==> config.mk <==
export PLATFORM = asap7
export DESIGN_NAME = cpu_bus_seq
export DESIGN_NICKNAME = d
export VERILOG_FILES = /design/src/rtl/cpu_bus_seq.sv
export SDC_FILE = /design/constraint.sdc
export NUM_CORES = 1
export LEC_CHECK = 0
export ABC_CLOCK_PERIOD_IN_PS = 530
export BUFFER_PORTS_ARGS = -buffer_cell BUFx4_ASAP7_75t_R
export CAP_MARGIN = 20
export CELL_PAD_IN_SITES_DETAIL_PLACEMENT = 2
export CELL_PAD_IN_SITES_GLOBAL_PLACEMENT = 2
export CORE_UTILIZATION = 37
export CORNER = TC
export CTS_CLUSTER_DIAMETER = 15
export CTS_CLUSTER_SIZE = 10
export DETAILED_ROUTE_END_ITERATION = 8
export GPL_TIMING_DRIVEN = 0
export PLACE_DENSITY_LB_ADDON = 0.12
export SKIP_CTS_REPAIR_TIMING = 1
export SYNTH_ARGS = -nofsm -noshare
export SYNTH_HDL_FRONTEND = slang
export SYNTH_SLANG_ARGS = --single-unit
==> constraint.sdc <==
# times in ps, capacitances in fF
create_clock -name clk -period 530 [get_ports clk]
set_input_delay 132.5 -clock clk [delete_from_list [all_inputs] [get_ports clk]]
set_output_delay 132.5 -clock clk [all_outputs]
set_load 2 [all_outputs]
==> src/rtl/cpu_bus_seq.sv <==
// rtl/cpu_bus_seq.sv - multi-byte bus sequencer between the 65c816 core control logic and memory
// Splits one request into single-byte bus cycles with ack handshake and wrap modes.
module cpu_bus_seq #(
  parameter int DATA_WIDTH = 8,
  parameter int ADDR_WIDTH = 24,
  parameter int MAX_BYTES  = 3,
  parameter int LEN_W      = 2
) (
  input  logic                            clk,
  input  logic                            rst,
  input  logic                            enable,
  input  logic                            start,
  input  logic                            start_write,
  input  logic [LEN_W-1:0]                start_len,
  input  logic [ADDR_WIDTH-1:0]           start_addr,
  input  logic [1:0]                      start_wrap,
  input  logic [MAX_BYTES*DATA_WIDTH-1:0] start_wdata,
  output logic                            busy,
  output logic                            done,
  output logic [MAX_BYTES*DATA_WIDTH-1:0] rdata,
  output logic                            req_rdwr,
  output logic                            which_rdwr,
  output logic [ADDR_WIDTH-1:0]           addr,
  output logic [DATA_WIDTH-1:0]           data_out,
  input  logic [DATA_WIDTH-1:0]           data_in,
  input  logic                            mem_ack
);

  localparam int WD_W = MAX_BYTES * DATA_WIDTH;
  localparam logic [LEN_W-1:0] LAST_MAX = LEN_W'(MAX_BYTES - 1);

  typedef enum logic [1:0] {IDLE, XFER, DONE} state_t;

  state_t                  state_q, state_d;
  logic [LEN_W-1:0]        k_q, k_d;
  logic [LEN_W-1:0]        last_q, last_d;
  logic [1:0]              wrap_q, wrap_d;
  logic [WD_W-1:0]         wdata_q, wdata_d;
  logic [WD_W-1:0]         wdata_shift;
  logic                    busy_d, done_d, req_d, which_d;
  logic [WD_W-1:0]         rdata_d;
  logic [ADDR_WIDTH-1:0]   addr_d;
  logic [DATA_WIDTH-1:0]   data_out_d;

  // Only the bits inside the wrap window increment; the bits above are kept.
  function automatic logic [ADDR_WIDTH-1:0] next_addr(input logic [ADDR_WIDTH-1:0] a,
                                                      input logic [1:0] w);
    logic [ADDR_WIDTH-1:0] inc;
    logic [ADDR_WIDTH-1:0] m;
    inc = a + ADDR_WIDTH'(1);
    case (w)
      2'd1:    m = ADDR_WIDTH'(17'h0FFFF);
      2'd2:    m = ADDR_WIDTH'(9'h0FF);
      default: m = '1;
    endcase
    return (a & ~m) | (inc & m);
  endfunction

  assign wdata_shift = wdata_q >> DATA_WIDTH;

  always_comb begin
    state_d    = state_q;
    k_d        = k_q;
    last_d     = last_q;
    wrap_d     = wrap_q;
    wdata_d    = wdata_q;
    busy_d     = busy;
    done_d     = done;
    req_d      = req_rdwr;
    which_d    = which_rdwr;
    rdata_d    = rdata;
    addr_d     = addr;
    data_out_d = data_out;
    case (state_q)
      IDLE: begin
        busy_d = 1'b0;
        done_d = 1'b0;
        if (start) begin
          state_d    = XFER;
          k_d        = '0;
          last_d     = (start_len > LAST_MAX) ? LAST_MAX : start_len;
          wrap_d     = start_wrap;
          wdata_d    = start_wdata;
          rdata_d    = '0;
          busy_d     = 1'b1;
          req_d      = 1'b1;
          which_d    = start_write;
          addr_d     = start_addr;
          data_out_d = start_wdata[DATA_WIDTH-1:0];
        end
      end
      XFER: begin
        if (mem_ack) begin
          if (!which_rdwr) rdata_d[k_q*DATA_WIDTH +: DATA_WIDTH] = data_in;
          if (k_q == last_q) begin
            state_d = DONE;
            req_d   = 1'b0;
            done_d  = 1'b1;
          end else begin
            k_d        = k_q + LEN_W'(1);
            addr_d     = next_addr(addr, wrap_q);
            wdata_d    = wdata_shift;
            data_out_d = wdata_shift[DATA_WIDTH-1:0];
          end
        end
      end
      DONE: begin
        state_d = IDLE;
        done_d  = 1'b0;
        busy_d  = 1'b0;
      end
      default: state_d = IDLE;
    endcase
  end

  always_ff @(posedge clk) begin
    if (rst) begin
      state_q    <= IDLE;
      k_q        <= '0;
      last_q     <= '0;
      wrap_q     <= '0;
      wdata_q    <= '0;
      busy       <= 1'b0;
      done       <= 1'b0;
      req_rdwr   <= 1'b0;
      which_rdwr <= 1'b0;
      rdata      <= '0;
      addr       <= '0;
      data_out   <= '0;
    end else if (enable) begin
      state_q    <= state_d;
      k_q        <= k_d;
      last_q     <= last_d;
      wrap_q     <= wrap_d;
      wdata_q    <= wdata_d;
      busy       <= busy_d;
      done       <= done_d;
      req_rdwr   <= req_d;
      which_rdwr <= which_d;
      rdata      <= rdata_d;
      addr       <= addr_d;
      data_out   <= data_out_d;
    end
  end

endmodule

==> run_results.csv, run 1 <==
group,metric,value,unit
pwr,p_per_area,5187,nW/um2
worst_setup_path,cp.required,398,ps
cells_and_area,n_antenna_cell,0,
logic_synthesis,synthesis.area,65.99,um2
outcome,outcome,"completed",
logic_synthesis,synth_area_per_cell,0.1238,um2
worst_setup_path,crit_type,"flop to primary output",
sta,finalMaxSlewViolations,0,
placed_design,globalplace.congestion,0.5531,
logic_synthesis,synth_common_cells,"84 x DFFHQNx1, 78 x INVx1, 38 x BUFx2",
sta,finalClockSkew,4.436,ps
cts,clk_path_buf_depth,2,
logic_synthesis,async_reset_ff_frac,0,
logic_synthesis,synthFlopType,"DFFHQNx1",
logic_synthesis,syn-num-nets,599,
floorplanning,die_h,15.35,um
floorplanning,die_area,235.7,um2
cells_and_area,drive_above_1_share,0.4243,
cts,cts_root_buf,"BUFx4",
cts,cts_tree,"built",
logic_synthesis,synth_cell_type_count,32,
sta,worst_pin_slew,102.5,ps
cts,cts_buffers,9,
global_routing,grt_overflow_total,0,
floorplanning,io_pins,126,
detailed_routing,detail_route.drc_violations,0,
cells_and_area,finalNonFillerCells,772,
detailed_routing,drt_iter0_markers,93,
worst_setup_path,critPathMaxFanout,5,
logic_synthesis,ys_ff_latch,84,
worst_setup_path,crit_arrival,198,ps
detailed_routing,routed_via_density,7.052,
floorplanning,core-area,175.7,um2
logic_synthesis,yosysMostFrequentCell,"DFFHQNx1",
detailed_routing,antenna_left,0,
placed_design,dp_hpwl,1.434,mm
floorplanning,fp.dieW,15.35,um
global_routing,grt_pass1_vias,5496,
logic_synthesis,ys_seq_area_frac,0.3712,
worst_setup_path,cp-end-kind,"primary output",
cts,cts.sinks,84,
detailed_routing,wirelength,1.878,mm
sta,setup_viol,0,
sta,max_freq,3.030,GHz
detailed_routing,vias,5444,
cts,clock_latency,66,ps
placed_design,dpl.cell_count,756,
sta,rsz0062_at_grt,"false",
logic_synthesis,synth_area_leaders,"DFFHQNx1 37%, OA211x2 5.5%, AOI211x1 5.3%",
cts,htreeDepth,3,
detailed_routing,firstDrtPassIters,4,
worst_setup_path,start_kind,"flop",
floorplanning,num_rows,49,
cells_and_area,area_growth,26.69,%
global_routing,grt_pass1_wl,2.859,mm
sta,slew_headroom,0.6797,
global_routing,grt_start_max_net_pins,15,
cells_and_area,fill_cells,1219,
sta,final.setup.tns,0,ps
pwr,leakage,80.40,nW
logic_synthesis,synth_area_leader_cell,"DFFHQNx1",
sta,fin_crit,330.0,ps
logic_synthesis,synth_warnings,1,
pwr,ir_worst_vdd,0.001427,V
placed_design,portBuffers,125,
logic_synthesis,yosysTopAreaCellShare,0.3712,
cells_and_area,nets,735,
logic_synthesis,synthCells,533,
job,cap_violations,0,
sta,whs,57.73,ps
global_routing,grtUsageTotal,0.09847,
pwr,total_power,0.0004337,W
detailed_routing,detail_route.wl_per_cell,2.433,um
worst_hold_path,holdCritPathClass,"flop to flop",
sta,hold_viol_final,0,
floorplanning,initial_core_util,0.3755,
cts,clkTransAtPathRegs,28,ps
sta,finalCritPeriodShare,0.6227,
area by class of cell:
class / instances / area [um2] / share of cell area
tap: 98 / 2.858 / 0.03418
inverter: 79 / 3.470 / 0.04151
buffer: 44 / 3.353 / 0.04011
multi-input combinational: 326 / 34.67 / 0.4147
timing repair buffer: 125 / 12.76 / 0.1526
sequential: 84 / 24.49 / 0.2930
clock inverter: 4 / 0.3208 / 0.003837
clock buffer: 12 / 1.677 / 0.02006
critical path, cell delays in order, from the launching register on:
cell and delay [ps]:
DFFHQNx1 73, INVx1 27, BUFx4 32
state kept, by name, summed over array words and instances, names as in the netlist:
register / flops
which_rdwr: 1
wdata_q: 17
req_rdwr: 1
busy: 1
k_q: 2
data_out: 7
done: 1
last_q: 2
state_q: 2
wrap_q: 2
rdata: 24
addr: 24
kinds of logic (layout without fill, tap and decap cells):
logic type             Yosys count  count (layout)  synth area share
AND/OR/NAND/NOR                152             152            0.2088
flip-flops                      84              84            0.3712
AO/OA/AOI/OAI                  171             171            0.3093
XOR/XNOR                         3               3          0.007291
buffers and inverters          123             264            0.1034
final timing paths:
| path | startpoint | end | slack, ps | cells past startpoint |
|---|---|---|---|---|
| worst max-delay path | addr[19] | addr[19] | 200 | 2 |
| worst min-delay path | data_out[0] | data_out[0] | 58 | 1 |
| worst max register to register | state_q[0] | addr[20] | 203 | 8 |
| worst min register to register | data_out[0] | data_out[0] | 58 | 1 |
through the flow:
| step | cell area, um2 | setup WS (ps) | util |
|---|---|---|---|
| 5_1_grt | 83.60 | 186.2 | 0.4757 |
| 3_3_place_gp | 81.60 | 171.0 | 0.4643 |
| 6_report | 83.60 | 200.0 | 0.4757 |
| 2_1_floorplan | 65.99 | 217.4 | - |
| 3_5_place_dp | 81.60 | 167.5 | 0.4643 |
| 4_1_cts | 83.60 | 196.3 | 0.4757 |
cell usage in the layout, fill, tap and decap left out, types with 2 or more instances in the layout:
| master | count |
|---|---|
| DFFHQNx1 | 84 |
| OR3x1 | 18 |
| INVx1 | 78 |
| OR2x2 | 4 |
| OA21x2 | 34 |
| AND4x1 | 4 |
| XNOR2x2 | 2 |
| NAND2x1 | 36 |
| AO22x1 | 2 |
| OR5x1 | 3 |
| AOI21x1 | 12 |
| INVx3 | 3 |
| OAI22x1 | 17 |
| AND3x1 | 20 |
| NOR2x1 | 28 |
| AO32x1 | 6 |
| OR4x1 | 9 |
| BUFx3 | 5 |
| AOI211x1 | 20 |
| BUFx2 | 38 |
| AO21x1 | 37 |
| OAI21x1 | 8 |
| AND5x1 | 4 |
| OA211x2 | 31 |
| BUFx4 | 134 |
| AND2x2 | 25 |
report_power, final:
part           leakage [nW]  switching, W   total, W  internal (W)
combinational          59.2     0.0000452  0.0000911     0.0000459
sequential             18.6    0.00000757   0.000207      0.000199
clock                  2.59     0.0000716   0.000136     0.0000642
layer usage:
metal,vias to the layer above,routed length [um],track usage
M7,-,0,0
M6,0,0,0
M5,0,77,0.03295
M4,85,108,0.02402
M3,239,899,0.1973
M2,3026,794,0.2247
M1,2094,-,-
No activity file was read; power rests on OpenSTA's default activity.
==> run 2, diff against run 1 <==
Settings changed: ABC_AREA from default to 1, ABC_CLOCK_PERIOD_IN_PS 530 to 335, CORE_UTILIZATION 37 to 35.
Clock period 530 ps to 335 ps, I/O delays scaled along.
==> run 2 against run 1 <==
Net effect: global-route usage fell by 0.76 points; synthesized cell count is 16% higher; total power rose by 77%; synthesized area up 13%; critical path depth grew 7; sequential power rose by 62%; sequential cell count stayed put; final cell count up 12%; critical endpoint is now k_q[1]; largest cell class unchanged; largest power group unchanged; highest routed layer unchanged.
==> run_results.csv, run 2 <==
group,metric,value,unit
outcome,outcome,"completed",
worst_setup_path,crit_type,"flop to flop",
logic_synthesis,synthFlopType,"DFFHQNx1",
global_routing,grt_pass1_vias,5829,
sta,rsz0062_at_grt,"true",
pwr,total_power,0.0007692,W
sta,slew_headroom,0.6455,
cts,clkTransAtPathRegs,29,ps
cells_and_area,drive_above_1_share,0.3566,
worst_setup_path,reg2reg_depth,9,
cells_and_area,mostFrequentLayoutCells,"133 x BUFx4, 85 x INVx1, 84 x DFFHQNx1, 56 x AOI21x1, 56 x NOR2x1",
detailed_routing,wl_m3,978,um
sta,worst_pin_slew,113.4,ps
cells_and_area,nets,822,
logic_synthesis,async_reset_ff_frac,0,
worst_setup_path,cp_top_family,"simple AND/OR/NAND/NOR gates",
detailed_routing,routed_via_density,6.667,
pwr,ir_worst_vdd,0.002394,V
worst_setup_path,cpMaxStageDelayCell,"DFFHQNx1",
logic_synthesis,yosysMostFrequentCell,"INVx1",
job,cap_violations,0,
cells_and_area,reg.largest.list,"addr (24), rdata (24), wdata_q (17)",
cells_and_area,area_growth,24.34,%
cells_and_area,multi_input_area,42.19,um2
global_routing,grtUsageTotal,0.09087,
sta,finalClockSkew,4.388,ps
logic_synthesis,ys_ff_latch,84,
worst_setup_path,cp.required,387,ps
floorplanning,io_pins,126,
cells_and_area,seq_area,24.49,um2
worst_hold_path,holdCritPathClass,"input pin to flop",
floorplanning,initial_core_util,0.3591,
floorplanning,die_h,16.60,um
logic_synthesis,yosysTopAreaCellShare,0.3282,
sta,hold_viol_final,0,
detailed_routing,drt_iter0_markers,72,
logic_synthesis,synth_area_leader_cell,"DFFHQNx1",
cts,cts_tree,"built",
pwr,p_per_area,8289,nW/um2
cts,cts.sinks,84,
floorplanning,fp.dieW,16.60,um
placed_design,portBuffers,124,
cts,clock_latency,66,ps
sta,finalMaxSlewViolations,0,
floorplanning,die_area,275.6,um2
detailed_routing,wirelength,2.060,mm
logic_synthesis,synth_cell_type_count,29,
sta,fin_crit,326.0,ps
logic_synthesis,syn-num-nets,685,
cells_and_area,final_common_cell,"BUFx4",
global_routing,grt_start_max_net_pins,15,
logic_synthesis,synth_warnings,1,
worst_setup_path,slowest_delay,68,ps
logic_synthesis,ys_seq_area_frac,0.3282,
placed_design,globalplace.congestion,0.5628,
detailed_routing,detail_route.drc_violations,0,
worst_setup_path,crit_buf_inv,3,
cells_and_area,fill_cells,1355,
pwr,leakage,85.87,nW
logic_synthesis,synth_area_per_cell,0.1206,um2
detailed_routing,antenna_left,0,
worst_setup_path,crit_chain,"INVx3, NOR2x2, INVx3, OAI21x1, AOI21x1, NAND2x2, BUFx2, OR4x1, AOI21x1",
sta,setup_viol,0,
floorplanning,num_rows,53,
global_routing,grt_pass1_wl,3.160,mm
detailed_routing,firstDrtPassIters,3,
logic_synthesis,synth_area_leaders,"DFFHQNx1 33%, AOI21x1 8.8%, OAI21x1 7.2%",
logic_synthesis,synthesis.area,74.64,um2
worst_setup_path,critPathMaxFanout,10,
sta,finalCritPeriodShare,0.9731,
worst_hold_path,worstHoldPathCells,2,
worst_setup_path,start_kind,"flop",
detailed_routing,wl_m2,900,um
worst_setup_path,cp_num_cells,9,
placed_design,preCtsSetupSlack,-5.081,ps
cells_and_area,fin_util,0.4464,
placed_design,placed_area,90.38,um2
cts,cts_root_buf,"BUFx4",
placed_design,dp_hpwl,1.625,mm
logic_synthesis,synth_common_cells,"85 x INVx1, 84 x DFFHQNx1, 56 x AOI21x1, 56 x NOR2x1, 55 x NAND2x1",
worst_setup_path,cp-end-kind,"flop",
detailed_routing,m4WireLength,116,um
sta,max_freq,3.068,GHz
floorplanning,core-area,207.9,um2
logic_synthesis,synthCells,619,
cts,clk_path_buf_depth,2,
detailed_routing,detail_route.wl_per_cell,2.379,um
cts,htreeDepth,3,
cts,cts_buffers,9,
cells_and_area,n_antenna_cell,0,
sta,timing.final.ws_setup,9.026,ps
cells_and_area,design_area,92.80,um2
global_routing,grt_overflow_total,0,
worst_setup_path,crit_arrival,378,ps
detailed_routing,vias,5774,
==> run 2: changes by cell type in the layout (fill, tap and decap cells not counted), sizes merged, moves of 20 or more <==
cell and delta:
AOI21 +44, NAND3 +27, NOR2 +29, OAI21 +38
OA211 -21, NAND2 +20
==> run 2: area by class of cell <==
type,count,share of cell area
clock buffer,12,0.02058
clock inverter,3,0.002985
buffer,46,0.04352
tap,106,0.03331
timing repair buffer,126,0.1383
sequential,84,0.2639
multi-input combinational,401,0.4547
inverter,88,0.04273
==> run 2: path summary, 6_finish.rpt <==
check | start | end | slack [ps]
max | state_q[1] | k_q[1] | 9
min | rst | rdata[5] | 44
max reg2reg | state_q[1] | k_q[1] | 9
min reg2reg | last_q[1] | last_q[1] | 56
==> run 2: cells by family (layout without fill, tap and decap cells) <==
| group | count (synthesis) | after routing | share of synthesized area |
|---|---|---|---|
| xor gates and xnor gates | 7 | 7 | 0.01504 |
| AOI/OAI and AO/OA | 202 | 202 | 0.2928 |
| buffers and inverters | 134 | 275 | 0.1072 |
| and+or+nand+nor | 192 | 192 | 0.2567 |
| DFF | 84 | 84 | 0.3282 |
==> run 2: metal layers <==
metal	share of wire	global-route usage
M7	0	0
M6	0	0
M2	0.44	0.2121
M4	0.056	0.02293
M3	0.47	0.1817
M5	0.031	0.02418
==> run 2: power by group <==
part | leakage, nW | switching, W | internal, W
Combinational | 64.2 | 0.000107 | 0.0000948
Clock | 2.98 | 0.000114 | 0.000118
Sequential | 18.7 | 0.0000145 | 0.000321
Total | 85.9 | 0.000235 | 0.000534
==> run 2: per-stage QoR <==
stage          hold WS [ps]  TNS [ps]  cells
2_1_floorplan         53.39         0    619
3_3_place_gp          54.61   -0.2808    849
3_5_place_dp          56.17    -17.44    849
4_1_cts               41.59    -10.91    864
5_1_grt               40.70    -13.03    866
6_report              43.80         0    866
==> run 3, diff against run 2 <==
Settings changed: CORE_ASPECT_RATIO from default to 0.6, GPL_ROUTABILITY_DRIVEN from default to 0, RECOVER_POWER from default to 100.
==> run 3 against run 2 <==
Net effect: cell area shrank 0.17%; die area rose by 0.70%; utilization is 0.11 points lower; count of clock-buffer cells in the layout increased by 4; clock skew down 0.16 ps; worst hold slack worse by 3.1 ps; global-route usage rose by 0.58 points; worst setup slack better by 0.090 ps; combinational power about the same; sequential power about the same; sequential cell count unchanged; largest cell class unchanged; highest routed layer unchanged.
==> run_results.csv, run 3 (synthesis results as in run 2) <==
group,metric,value,unit
outcome,outcome,"completed",
worst_setup_path,start_kind,"flop",
detailed_routing,antenna_left,0,
global_routing,grt_overflow_total,0,
global_routing,grtUsageTotal,0.09670,
cts,cts_root_buf,"BUFx4",
worst_setup_path,crit_arrival,387,ps
worst_setup_path,reg2reg_depth,12,
sta,hold_viol_final,0,
worst_hold_path,worstHoldPathCells,2,
worst_hold_path,hold_path_end,"rdata[5]",
cells_and_area,n_antenna_cell,0,
sta,whs,40.66,ps
detailed_routing,drt_iter0_markers,73,
worst_hold_path,holdCritPathClass,"input pin to flop",
sta,setup_viol,0,
floorplanning,die_h,13.31,um
floorplanning,io_pins,126,
cts,clock_latency,68,ps
worst_setup_path,critPathMaxFanout,10,
worst_setup_path,cp-end-kind,"flop",
detailed_routing,routed_via_density,7.171,
global_routing,grt_pass1_wl,3.279,mm
cts,cts_tree,"built",
pwr,p_per_area,8543,nW/um2
sta,finalClockSkew,4.232,ps
worst_setup_path,crit_type,"flop to flop",
pwr,ir_worst_vdd,0.002532,V
sta,fin_crit,325.9,ps
pwr,total_power,0.0007914,W
sta,finalCritPeriodShare,0.9728,
cells_and_area,mostFrequentLayoutCells,"133 x BUFx4, 85 x INVx1, 84 x DFFHQNx1, 56 x AOI21x1, 56 x NOR2x1",
global_routing,grt_start_max_net_pins,14,
floorplanning,fp.dieW,20.85,um
worst_setup_path,regToRegEndpoint,"rdata[15]",
sta,rsz0062_at_grt,"false",
sta,max_freq,3.069,GHz
worst_hold_path,hp-start,"rst",
detailed_routing,detail_route.wl_per_cell,2.577,um
placed_design,portBuffers,124,
worst_setup_path,reg2reg_from,"state_q[1]",
cells_and_area,final_common_cell,"BUFx4",
detailed_routing,wirelength,2.180,mm
floorplanning,die_area,277.6,um2
cells_and_area,reg.largest.list,"addr (24), rdata (24), wdata_q (17)",
detailed_routing,firstDrtPassIters,4,
cts,cts.sinks,84,
cells_and_area,nets,825,
global_routing,grt_pass1_vias,5887,
cts,clkTransAtPathRegs,27,ps
detailed_routing,detail_route.drc_violations,0,
cells_and_area,fill_cells,1375,
worst_setup_path,regToRegSetupSlack,9,ps
job,cap_violations,0,
cts,clk_path_buf_depth,2,
sta,finalMaxSlewViolations,0,
sta,slew_headroom,0.6237,
cells_and_area,drive_above_1_share,0.3599,
detailed_routing,vias,6067,
cells_and_area,area_growth,24.13,%
floorplanning,core-area,208.0,um2
cts,cts_buffers,9,
floorplanning,num_rows,41,
placed_design,dp_hpwl,1.716,mm
pwr,leakage,86.71,nW
cts,htreeDepth,3,
floorplanning,initial_core_util,0.3588,
worst_setup_path,cp.required,396,ps
sta,worst_pin_slew,120.4,ps
-- run 3: cell count changes in the layout (fill, tap and decap cells not counted), sizes merged --
cell / before / now
INV: 91 / 88
BUF: 184 / 191
-- run 3: critical path: stages (launching register included) --
cell and delay [ps]:
DFFHQNx1 70, INVx3 18, NOR2x2 14, INVx3 20
OAI21x1 20, AOI21x1 33, BUFx3 28, OA21x2 23
BUFx6f 24, INVx6 14, BUFx12f 22, OAI21x1 15
AOI21x1 13
-- run 3: where the power goes --
| group | switching (W) | internal, W | total (W) | leakage (nW) |
|---|---|---|---|---|
| clock | 0.000108 | 0.000144 | 0.000251 | 3.39 |
| sequential | 0.0000147 | 0.000321 | 0.000336 | 18.7 |
| combinational | 0.000108 | 0.0000956 | 0.000204 | 64.6 |
-- run 3: routing by layer --
metal / vias to the layer above / wire (um) / GRT usage / share of wire
M2: 3378 / 1075 / 0.2605 / 0.49
M3: 320 / 868 / 0.1598 / 0.40
M7: - / 0 / 0 / 0
M1: 2286 / - / - / -
M4: 83 / 168 / 0.03165 / 0.077
M5: 0 / 68 / 0.02454 / 0.031
M6: 0 / 0 / 0 / 0
-- run 3: worst max path at each step --
| stage | start | endpoint | slack [ps] | cells past startpoint |
|---|---|---|---|---|
| after floorplan | state_q[1] | addr[2] | 35 | 9 |
| after global placement | state_q[1] | addr[4] | -7 | 9 |
| after detailed placement | state_q[1] | addr[4] | -7 | 9 |
| after CTS | state_q[1] | addr[2] | -7 | 9 |
| after global routing | state_q[1] | rdata[14] | 0.5 | 12 |
| final | state_q[1] | rdata[15] | 9 | 12 |
-- run 3: final cells by class --
type	instances	area, um2	area share
repair buffers	129	13.15	0.1420
plain buffers	46	4.024	0.04344
multi-input cells	401	42.14	0.4548
well taps	82	2.391	0.02581
inverters	88	3.980	0.04297
clock buffers	16	2.464	0.02660
flip-flops and latches	84	24.49	0.2644
-- run 3: metrics by stage --
stage / area (um2) / setup TNS [ps] / util / setup WS [ps] / cells
after floorplan: 74.64 / 0 / - / 34.90 / 619
after detailed placement: 89.68 / -25.99 / 0.4311 / -7.023 / 825
final: 92.64 / 0 / 0.4453 / 9.116 / 846
after CTS: 92.15 / -26.21 / 0.4429 / -6.567 / 841
after global routing: 92.64 / 0 / 0.4453 / 0.4773 / 846
after global placement: 89.68 / -25.29 / 0.4311 / -6.980 / 825
